### config.mk
export PLATFORM = asap7
export DESIGN_NAME = game_scheduler
export DESIGN_NICKNAME = d
export VERILOG_FILES = /design/src/rtl/game_scheduler.sv
export SDC_FILE = /design/constraint.sdc
export NUM_CORES = 1
export LEC_CHECK = 0
export ABC_AREA = 1
export BUFFER_PORTS_ARGS = -buffer_cell BUFx2_ASAP7_75t_R
export CELL_PAD_IN_SITES_DETAIL_PLACEMENT = 1
export CELL_PAD_IN_SITES_GLOBAL_PLACEMENT = 1
export CORE_MARGIN = 0.75
export CORE_UTILIZATION = 46
export CORNER = TC
export CTS_CLUSTER_DIAMETER = 25
export DETAILED_ROUTE_END_ITERATION = 10
export HOLD_SLACK_MARGIN = 3.0
export PLACE_DENSITY = 0.82
export RECOVER_POWER = 100
export SLEW_MARGIN = 0
export SYNTH_ARGS = -nofsm -noshare
export SYNTH_HDL_FRONTEND = slang
export SYNTH_SLANG_ARGS = --single-unit
### constraint.sdc
# times in ps, capacitances in fF
create_clock -name clk -period 390 [get_ports clk]
set_clock_uncertainty 20 [all_clocks]
set_input_delay 0 -clock clk [delete_from_list [all_inputs] [get_ports clk]]
set_output_delay 0 -clock clk [all_outputs]
set_load 1 [all_outputs]
### src/rtl/game_scheduler.sv
// game_scheduler: owns active-game selection, routes button pulses, shows a switch splash and arbitrates the display.
// Optional IDLE_BLANK_EN adds an idle-blanking state; the default build has no BLANK state.
module game_scheduler #(
  parameter int NUM_GAMES     = 3,
  parameter int SPLASH_CYCLES = 1_000_000,
  parameter int IDLE_CYCLES   = 50_000_000,
  parameter int CNT_W         = 26
) (
  input  logic                   clk,
  input  logic                   rst_n,
  input  logic [3:0]             btn_pulse_i,
  input  logic                   switch_pulse_i,
  input  logic [4*NUM_GAMES-1:0] game_values_i,
  output logic [4*NUM_GAMES-1:0] game_btn_o,
  output logic [1:0]             game_sel_o,
  output logic [3:0]             display_value_o,
  output logic                   splash_active_o
);
`ifdef IDLE_BLANK_EN
  typedef enum logic [1:0] {RUN, SPLASH, BLANK} state_t;
`else
  typedef enum logic [1:0] {RUN, SPLASH} state_t;
`endif
  localparam logic [1:0]       LAST        = 2'(NUM_GAMES - 1);
  localparam logic [CNT_W-1:0] SPLASH_LOAD = CNT_W'(SPLASH_CYCLES - 1);
  state_t           state_q, state_d;
  logic [1:0]       sel_q, sel_d, sel_nxt;
  logic [CNT_W-1:0] tmr_q, tmr_d;
  logic [3:0]       cur_val;
`ifdef IDLE_BLANK_EN
  localparam logic [CNT_W-1:0] IDLE_LAST = CNT_W'(IDLE_CYCLES - 1);
  logic [CNT_W-1:0] idle_q, idle_d;
  logic             any_pulse;
  assign any_pulse = |btn_pulse_i | switch_pulse_i;
`endif
  assign sel_nxt    = (sel_q == LAST) ? 2'd0 : sel_q + 2'd1;
  assign game_sel_o = sel_q;
  always_comb begin
    cur_val = '0;
    for (int g = 0; g < NUM_GAMES; g++)
      if (2'(g) == sel_q) cur_val = game_values_i[4*g +: 4];
  end
  always_comb begin
    state_d         = state_q;
    sel_d           = sel_q;
    tmr_d           = tmr_q;
    game_btn_o      = '0;
    display_value_o = cur_val;
    splash_active_o = 1'b0;
`ifdef IDLE_BLANK_EN
    idle_d          = '0;
`endif
    case (state_q)
      RUN: begin
        if (switch_pulse_i) begin
          sel_d   = sel_nxt;
          tmr_d   = SPLASH_LOAD;
          state_d = SPLASH;
        end else begin
          for (int g = 0; g < NUM_GAMES; g++)
            if (2'(g) == sel_q) game_btn_o[4*g +: 4] = btn_pulse_i;
`ifdef IDLE_BLANK_EN
          // idle counter wraps to 0 on the cycle it hands over to BLANK
          if (!any_pulse) begin
            idle_d  = (idle_q == IDLE_LAST) ? '0 : idle_q + 1'b1;
            state_d = (idle_q == IDLE_LAST) ? BLANK : RUN;
          end
`endif
        end
      end
      SPLASH: begin
        display_value_o = {2'b00, sel_q} + 4'd1;
        splash_active_o = 1'b1;
        if (switch_pulse_i) begin
          sel_d = sel_nxt;
          tmr_d = SPLASH_LOAD;
        end else if (tmr_q == '0) begin
          state_d = RUN;
        end else begin
          tmr_d = tmr_q - 1'b1;
        end
      end
`ifdef IDLE_BLANK_EN
      BLANK: begin
        display_value_o = 4'd12;
        state_d         = any_pulse ? RUN : BLANK;
      end
`endif
      default: state_d = RUN;
    endcase
  end
  always_ff @(posedge clk or negedge rst_n) begin
    if (!rst_n) begin
      state_q <= RUN;
      sel_q   <= 2'd0;
      tmr_q   <= '0;
`ifdef IDLE_BLANK_EN
      idle_q  <= '0;
`endif
    end else begin
      state_q <= state_d;
      sel_q   <= sel_d;
      tmr_q   <= tmr_d;
`ifdef IDLE_BLANK_EN
      idle_q  <= idle_d;
`endif
    end
  end
endmodule

==> flow_summary.toml, run 1 <==
[logic_synthesis]
ys_types = 29
yosys.area.top_type_share_pct = 33.22
ys_seq_area_share_pct = 33.22
synth_top_cell_by_area = "DFFASRHQNx1"
synth_commonest_cells = "INVx1 (35), DFFASRHQNx1 (29), NAND2x1 (27)"
async_flop_share_pct = 100.0
synth-seq-cells = 29
synth_area_leaders = "DFFASRHQNx1 (33%), NAND2x2 (10%), OAI21x1 (8.8%)"
synth.most_common_cell = "INVx1"
syn-instance-count = 249
syn_avg_cell_area_um2 = 0.1329
syn_area_um2 = 33.10
ys.flop_type = "DFFASRHQNx1"
ys_warn_count = 1

[global_routing]
grt_overflow = 0
grt_pass1_vias = 2341
grt_max_degree = 30
grt_pass1_wl_um = 1018
grt_usage_pct = 8.065

[placed_design]
port_buffers = 37
hpwlAfterDp_um = 471
dp_slack_ps = 52.78
postPlaceCellArea_um2 = 38.21
place_inst = 372
place_congestion = 0.5286

[power]
ir_worst_vdd_mv = 1.757
p_total_mw = 0.1964
p_per_area_mw_per_mm2 = 4969
p_leak_nw = 33.45

[routing]
drtPass1Iterations = 2
routed_wirelength_um = 603
wl_per_cell_um = 1.554
vias_per_cell = 5.845
via_count = 2268
ant_nets = 0
drc = 0
drt_iter0_drc = 6

[finish]
n_antenna_cell = 0
area_delta_synth_final_pct = 19.43
finalNonFillerCells = 388
final_area_um2 = 39.53
fill_cells = 531
nets = 344
final_util_pct = 56.06
layout-drive-gt1-share_pct = 34.36

[die]
initial_core_util_pct = 46.94
die_h_um = 9.982
core_um2 = 70.51
die_w_um = 9.982
rows = 31
ios = 38
die-area_um2 = 99.64

[timing]
hold_viol = 0
tightest_slew_ps = 132.9
fmax_mhz = 2828
layout_setup_ws_ps = 36.41
whs_ps = 6.433
fin_crit_sh_pct = 90.66
final_max_slew_viol_count = 0
slew_headroom_pct = 58.46
fin_tns_setup_ps = 0
rsz0062_at_grt = "false"
period_needed_ps = 353.6
setup_viol = 0

[setup_path]
cp_max_fo = 14
crit_arrival_ps = 377
cp-end-kind = "flip-flop"
critical_path_required_ps = 414
cp_num_buf_inv = 1
critPathKind = "reg2reg"
path_cells = "NAND2x2, NOR2x1, NAND2x2, NOR2x1, NAND3x2, OAI21x1, BUFx3, NAND2x1, OAI21x1"
cp-start-kind = "flip-flop"
path_delay_family = "simple AND/OR/NAND/NOR gates"
critical-path-max-stage-delay_ps = 81
slowest_stage = "DFFASRHQNx1"

[cts]
clk_latency_ps = 52
cts_buffers = 5
clock_sinks = 29
clk_pin_slew_ps = 32
cts.repair.resized = 0
htree_levels = 2
cts_buffer_depth = 2
cts_hold_buf = 8
cts_setup_buffers = 0
root_buffer = "BUFx2"
cts_tree = "built"

[job]
cap_violations = 0

[status]
run_status = "completed"

[hold_path]
hold_path_class = "in2async"
## registers in the layout, summed over array words and instances (netlist names)
| signal | flops |
|---|---|
| game_sel_o | 2 |
| tmr_q | 26 |
| state_q | 1 |
## power by group
part | internal [mW] | total, mW | switching [mW]
registers | 0.0658 | 0.0713 | 0.00547
logic | 0.0260 | 0.0561 | 0.0300
clock network | 0.0356 | 0.0691 | 0.0335
total | 0.127 | 0.196 | 0.0690
## worst register-to-register path, delay by kind of cell, from the launching register on
family,cells,stage delay [ps]
and+or+nand+nor,6,169
DFF,1,81
buffers and inverters,1,46
AOI/OAI and AO/OA,2,30
## cell usage in the layout, fill, tap and decap left out
cell and n:
NAND2x1 28, OA22x2 1, AND3x1 19, NAND2x2 22
NOR2x1 26, INVx6 1, NOR3x1 1, AND2x2 7
AOI21x1 3, BUFx3 3, AO21x1 9, INVx4 1
AO32x1 1, OR4x2 1, BUFx2 51, NAND3x1 1
AOI22x1 2, XNOR2x2 2, BUFx6f 1, BUFx10 2
NOR2x2 2, OAI21x1 25, NAND3x2 1, OA211x2 1
DFFASRHQNx1 29, TIEHIx1 29, INVx1 35, OR3x1 2
XOR2x2 10, OA21x2 6, AO22x1 4
## worst paths after layout
| kind | cells after the start | end | slack, ps | start |
|---|---|---|---|---|
| worst max-delay path | 9 | tmr_q[15] | 36 | tmr_q[3] |
| worst min-delay path | 5 | tmr_q[11] | 6 | rst_n |
| worst max register to register | 9 | tmr_q[15] | 36 | tmr_q[3] |
| worst min register to register | 1 | tmr_q[16] | 45 | tmr_q[16] |
| max in group asynchronous | 5 | tmr_q[16] | 309 | rst_n |
| min in group clk | 5 | game_sel_o[1] | 11 | switch_pulse_i |
## cell type report
| class | count | area (um^2) | area share (%) |
|---|---|---|---|
| clock buffer | 7 | 0.7727 | 1.955 |
| clock inverter | 1 | 0.08748 | 0.2213 |
| inverter | 36 | 1.648 | 4.168 |
| multi-input combinational | 174 | 19.19 | 48.54 |
| sequential | 29 | 10.99 | 27.81 |
| tap | 62 | 1.808 | 4.574 |
| tie | 29 | 1.268 | 3.209 |
| timing repair buffer | 50 | 3.762 | 9.517 |
## routing by layer
| metal | share of wire, % | track usage, % | wire length (um) |
|---|---|---|---|
| M3 | 56 | 18.94 | 335 |
| M4 | 5.5 | 2.304 | 33 |
| M5 | 4.3 | 2.361 | 26 |
| M6 | 0 | 0 | 0 |
| M7 | 0 | 0 | 0 |
| M2 | 34 | 15.09 | 208 |
## cell families (layout without fill, tap and decap cells)
group,after synthesis,in the layout,share of synthesized area [%]
AO/OA/AOI/OAI,52,52,17.71
AND/OR/NAND/NOR,110,110,34.80
flip-flops,29,29,33.22
XOR/XNOR,12,12,5.815
other,1,29,0.1322
buffers and inverters,45,94,8.326
Power figures use the tool's default switching activity.
==> inputs of run 2 (changes only) <==
- CORE_UTILIZATION: 46 -> 41
- PLACE_DENSITY: 0.82 -> 0.78
- clock period: 390 -> 320 ps (I/O delays scaled with it)
==> run 2 against run 1 <==
Net effect:
- clock power decreased by 11%
- first-iteration DRC count grew to 3.8 times the previous value
- count of clock-buffer cells in the layout grew 1
- total power increased by 16%
- largest cell class unchanged
- worst hold slack improved by 3.0 ps
- utilization decreased by 4.6 points
- sequential cell count did not move
- critical path depth stayed put
- sequential share of layout area down 1.0 points
- non-clock buffer count up 17
- wire length grew 0.33%
- largest power group unchanged
==> flow_summary.toml, run 2 (synthesis gave the netlist of run 1 again) <==
[cts]
clk_latency_ps = 50
clk_pin_slew_ps = 29
clock_sinks = 29
cts_buffer_depth = 2
root_buffer = "BUFx2"
cts_buffers = 5
htree_levels = 2
cts_tree = "built"

[finish]
final_area_um2 = 41.07
final_cell_mix = "BUFx2 (55), INVx1 (35), DFFASRHQNx1 (29), TIEHIx1 (29), NAND2x1 (27)"
largest_reg_flops = 26
nets = 361
layout-drive-gt1-share_pct = 38.78
final_common_cell = "BUFx2"
largest_register = "tmr_q"
n_antenna_cell = 0
fill_cells = 594
area_delta_synth_final_pct = 24.10

[global_routing]
grt_pass1_wl_um = 1011
grt_overflow = 0
grt_max_degree = 30
grt_usage_pct = 7.075
grt_pass1_vias = 2435

[routing]
drtPass1Iterations = 4
wl_per_cell_um = 1.479
drc = 0
routed_wirelength_um = 605
drt_iter0_drc = 23
vias_per_cell = 5.846
ant_nets = 0
via_count = 2391

[setup_path]
critical_path_required_ps = 344
crit_arrival_ps = 333
cp_max_fo = 19
critPathKind = "reg2reg"
cp-start-kind = "flip-flop"
reg2reg_setup_slack_ps = 11
cp-end-kind = "flip-flop"

[die]
die_w_um = 10.48
initial_core_util_pct = 41.44
core_um2 = 79.87
rows = 33
die-area_um2 = 109.9
die_h_um = 10.48
ios = 38

[job]
cap_violations = 0

[timing]
final_max_slew_viol_count = 0
whs_ps = 9.419
setup_viol = 0
rsz0062_at_grt = "false"
tightest_slew_ps = 131.6
hold_viol = 0
period_needed_ps = 309.2
slew_headroom_pct = 58.89
fmax_mhz = 3234
fin_crit_sh_pct = 96.64

[placed_design]
place_congestion = 0.5453
hpwlAfterDp_um = 467.8
postPlaceCellArea_um2 = 39.53
port_buffers = 37

[hold_path]
hold_path_class = "in2async"

[status]
run_status = "completed"

[power]
p_leak_nw = 35.99
p_per_area_mw_per_mm2 = 5535
p_total_mw = 0.2273
ir_worst_vdd_mv = 1.844
run 2: changes by cell type in the layout (fill, tap and decap cells not counted), sizes merged:
cell / delta
INV: -1
BUF: +18
run 2: layout make-up:
class	count	area [um^2]	share of cell area (%)
multi-input combinational	174	19.42	47.28
sequential	29	10.99	26.77
timing repair buffer	67	5.234	12.74
tap	66	1.925	4.686
inverter	36	1.648	4.011
tie	29	1.268	3.088
clock buffer	8	0.5832	1.420
run 2: routing by layer:
metal / vias to the layer above / wire (um) / track usage (%)
M5: 0 / 31 / 2.834
M3: 79 / 318 / 14.68
M7: - / 0 / 0
M1: 944 / - / -
M2: 1326 / 227 / 15.07
M4: 42 / 28 / 1.912
M6: 0 / 0 / 0
run 2: worst paths after layout:
| path | cells after the start | end | startpoint |
|---|---|---|---|
| min reg2reg | 1 | tmr_q[16] | tmr_q[16] |
| max in group asynchronous | 5 | tmr_q[1] | rst_n |
| max | 9 | tmr_q[5] | tmr_q[7] |
| min | 5 | tmr_q[20] | rst_n |
| max reg2reg | 9 | tmr_q[5] | tmr_q[7] |
| min in group clk | 5 | game_sel_o[1] | switch_pulse_i |
run 2: worst max-delay path, cell delays in order (launching register included):
cell and delay, ps:
DFFASRHQNx1 73, NAND2x2 25, NOR2x1 23, NAND2x1 27, NOR2x2 21, NAND3x2 18
OAI21x1 18, BUFx6f 36, NAND2x1 23, OAI21x1 13
run 2: repair_timing:
action	in CTS	in global routing
endpoints found under the hold margin	36	0
resized for setup	1	0
endpoints found under the setup margin	1	1
setup buffers	3	1
hold buffers	8	0
run 2: metrics by stage:
step / setup TNS [ps] / setup WS [ps] / util, % / cells
finish: 0 / 10.76 / 51.42 / 409
global route: 0 / 1.492 / 51.42 / 409
CTS: 0 / 7.942 / 51.35 / 408
detailed placement: 0 / 14.87 / 49.49 / 389
global placement: 0 / 18.84 / 49.49 / 389
floorplan: -132.5 / -11.08 / - / 277
run 2: power breakdown:
group	leakage, nW	switching (mW)	internal [mW]
Combinational	30.5	0.0429	0.0393
Sequential	4.96	0.00326	0.0802
Clock	0.546	0.0366	0.0250
Total	36.0	0.0828	0.144
==> inputs of run 3 (changes only) <==
- CORE_UTILIZATION: 41 -> 49
- MAX_ROUTING_LAYER: not set -> M5
- PLACE_DENSITY: 0.78 -> 0.87
- clock period: 320 -> 360 ps (I/O delays scaled with it)
==> run 3 against run 2 <==
Net effect:
- via count shrank 4.9%
- final area is 4.0% lower
- count of clock-buffer cells in the layout did not move
- highest routed layer unchanged
- fmax shrank 6.9%
- final cell count down 5.1%
- total power down 4.8%
- largest cell class unchanged
==> flow_summary.toml, run 3 (synthesis gave the netlist of run 1 again) <==
[routing]
routed_wirelength_um = 611
wl_per_cell_um = 1.575
drt_iter0_drc = 45
drc = 0
ant_nets = 0
via_count = 2273
vias_per_cell = 5.858
drtPass1Iterations = 3

[timing]
fin_tns_setup_ps = 0
setup_viol = 0
slew_headroom_pct = 60.98
hold_viol = 0
rsz0062_at_grt = "false"
period_needed_ps = 332.0
layout_setup_ws_ps = 27.95
final_max_slew_viol_count = 0
fin_crit_sh_pct = 92.23
fmax_mhz = 3012
tightest_slew_ps = 124.9

[die]
ios = 38
die_h_um = 9.718
core_um2 = 66.48
die_w_um = 9.718
rows = 30
initial_core_util_pct = 49.78
die-area_um2 = 94.44

[placed_design]
hpwlAfterDp_um = 475.1
postPlaceCellArea_um2 = 38.39
place_inst = 372
place_congestion = 0.5714
port_buffers = 37
dp_slack_ps = 32.39

[setup_path]
critPathKind = "reg2reg"
cp_num_buf_inv = 1
cp_max_fo = 25
path_cells = "NAND2x2, NOR2x1, NAND2x1, NOR2x2, NAND3x2, OAI21x1, BUFx6f, NAND2x1, OAI21x1"
critical-path-max-stage-delay_ps = 81
cp-start-kind = "flip-flop"
crit_arrival_ps = 356
path_delay_family = "simple AND/OR/NAND/NOR gates"
cp-end-kind = "flip-flop"
slowest_stage = "DFFASRHQNx1"
path_depth = 9
critical_path_required_ps = 384
ff2ff_path_depth = 9

[finish]
n_antenna_cell = 0
area_delta_synth_final_pct = 19.12
final_common_cell = "BUFx2"
finalNonFillerCells = 388
largest_reg_flops = 26
largest_register = "tmr_q"
final_area_um2 = 39.42
final_cell_mix = "BUFx2 (50), INVx1 (35), NAND2x1 (35)"
nets = 346
layout-drive-gt1-share_pct = 32.93

[power]
p_leak_nw = 33.67
ir_worst_vdd_mv = 1.588
p_per_area_mw_per_mm2 = 5490

[cts]
clk_pin_slew_ps = 30
cts_buffers = 5
cts_setup_buffers = 0
cts.repair.resized = 0
cts_hold_buf = 8
clk_latency_ps = 50
clock_sinks = 29
cts_tree = "built"
htree_levels = 2
root_buffer = "BUFx2"
cts_buffer_depth = 2

[job]
cap_violations = 0

[global_routing]
grt_pass1_vias = 2349
grt_max_degree = 30
grt_overflow = 0
grt_pass1_wl_um = 1036
grt_usage_pct = 10.83

[status]
run_status = "completed"

[hold_path]
hold_path_class = "in2async"
-- run 3: path summary, 6_finish.rpt --
kind	from	to	slack [ps]
setup / recovery	tmr_q[9]	tmr_q[8]	28
hold / removal	rst_n	tmr_q[14]	10
setup reg to reg	tmr_q[9]	tmr_q[8]	28
hold reg to reg	tmr_q[14]	tmr_q[14]	45
max in group asynchronous	rst_n	tmr_q[15]	276
min in group clk	switch_pulse_i	game_sel_o[0]	15
-- run 3: area by class of cell --
cell class                 instances  area (um^2)
fill                             508        27.06
inverter                          36        1.648
tap                               60        1.750
multi-input combinational        174        18.84
sequential                        29        10.99
tie                               29        1.268
timing repair buffer              52        4.010
clock buffer                       8       0.9185
-- run 3: stage by stage --
stage / util [%] / hold WS, ps / total power [mW]
2_1_floorplan: - / -41.16 / 0.1205
3_3_place_gp: 57.74 / 6.153 / 0.1380
3_5_place_dp: 57.74 / 6.297 / 0.1386
4_1_cts: 60.00 / 10.25 / 0.2175
5_1_grt: 59.30 / 10.98 / 0.2245
6_report: 59.30 / 10.37 / 0.2164
-- run 3: where the power goes --
group / internal (mW) / switching (mW) / leakage, nW
logic: 0.0285 / 0.0331 / 27.6
registers: 0.0713 / 0.00583 / 4.96
clock network: 0.0441 / 0.0335 / 1.13
-- run 3: tightest hold or removal path: cells and delay by family --
| family | cells | cell delay [ps] |
|---|---|---|
| buf+inv | 5 | 121 |
-- run 3: metal layers --
metal  track usage [%]  share of wire [%]  wire [um]
M4               1.857                4.1         25
M2               16.66                 37        224
M3               18.72                 54        332
M7                   -                  0          0
M6                   -                  0          0
M5               2.824                4.7         29
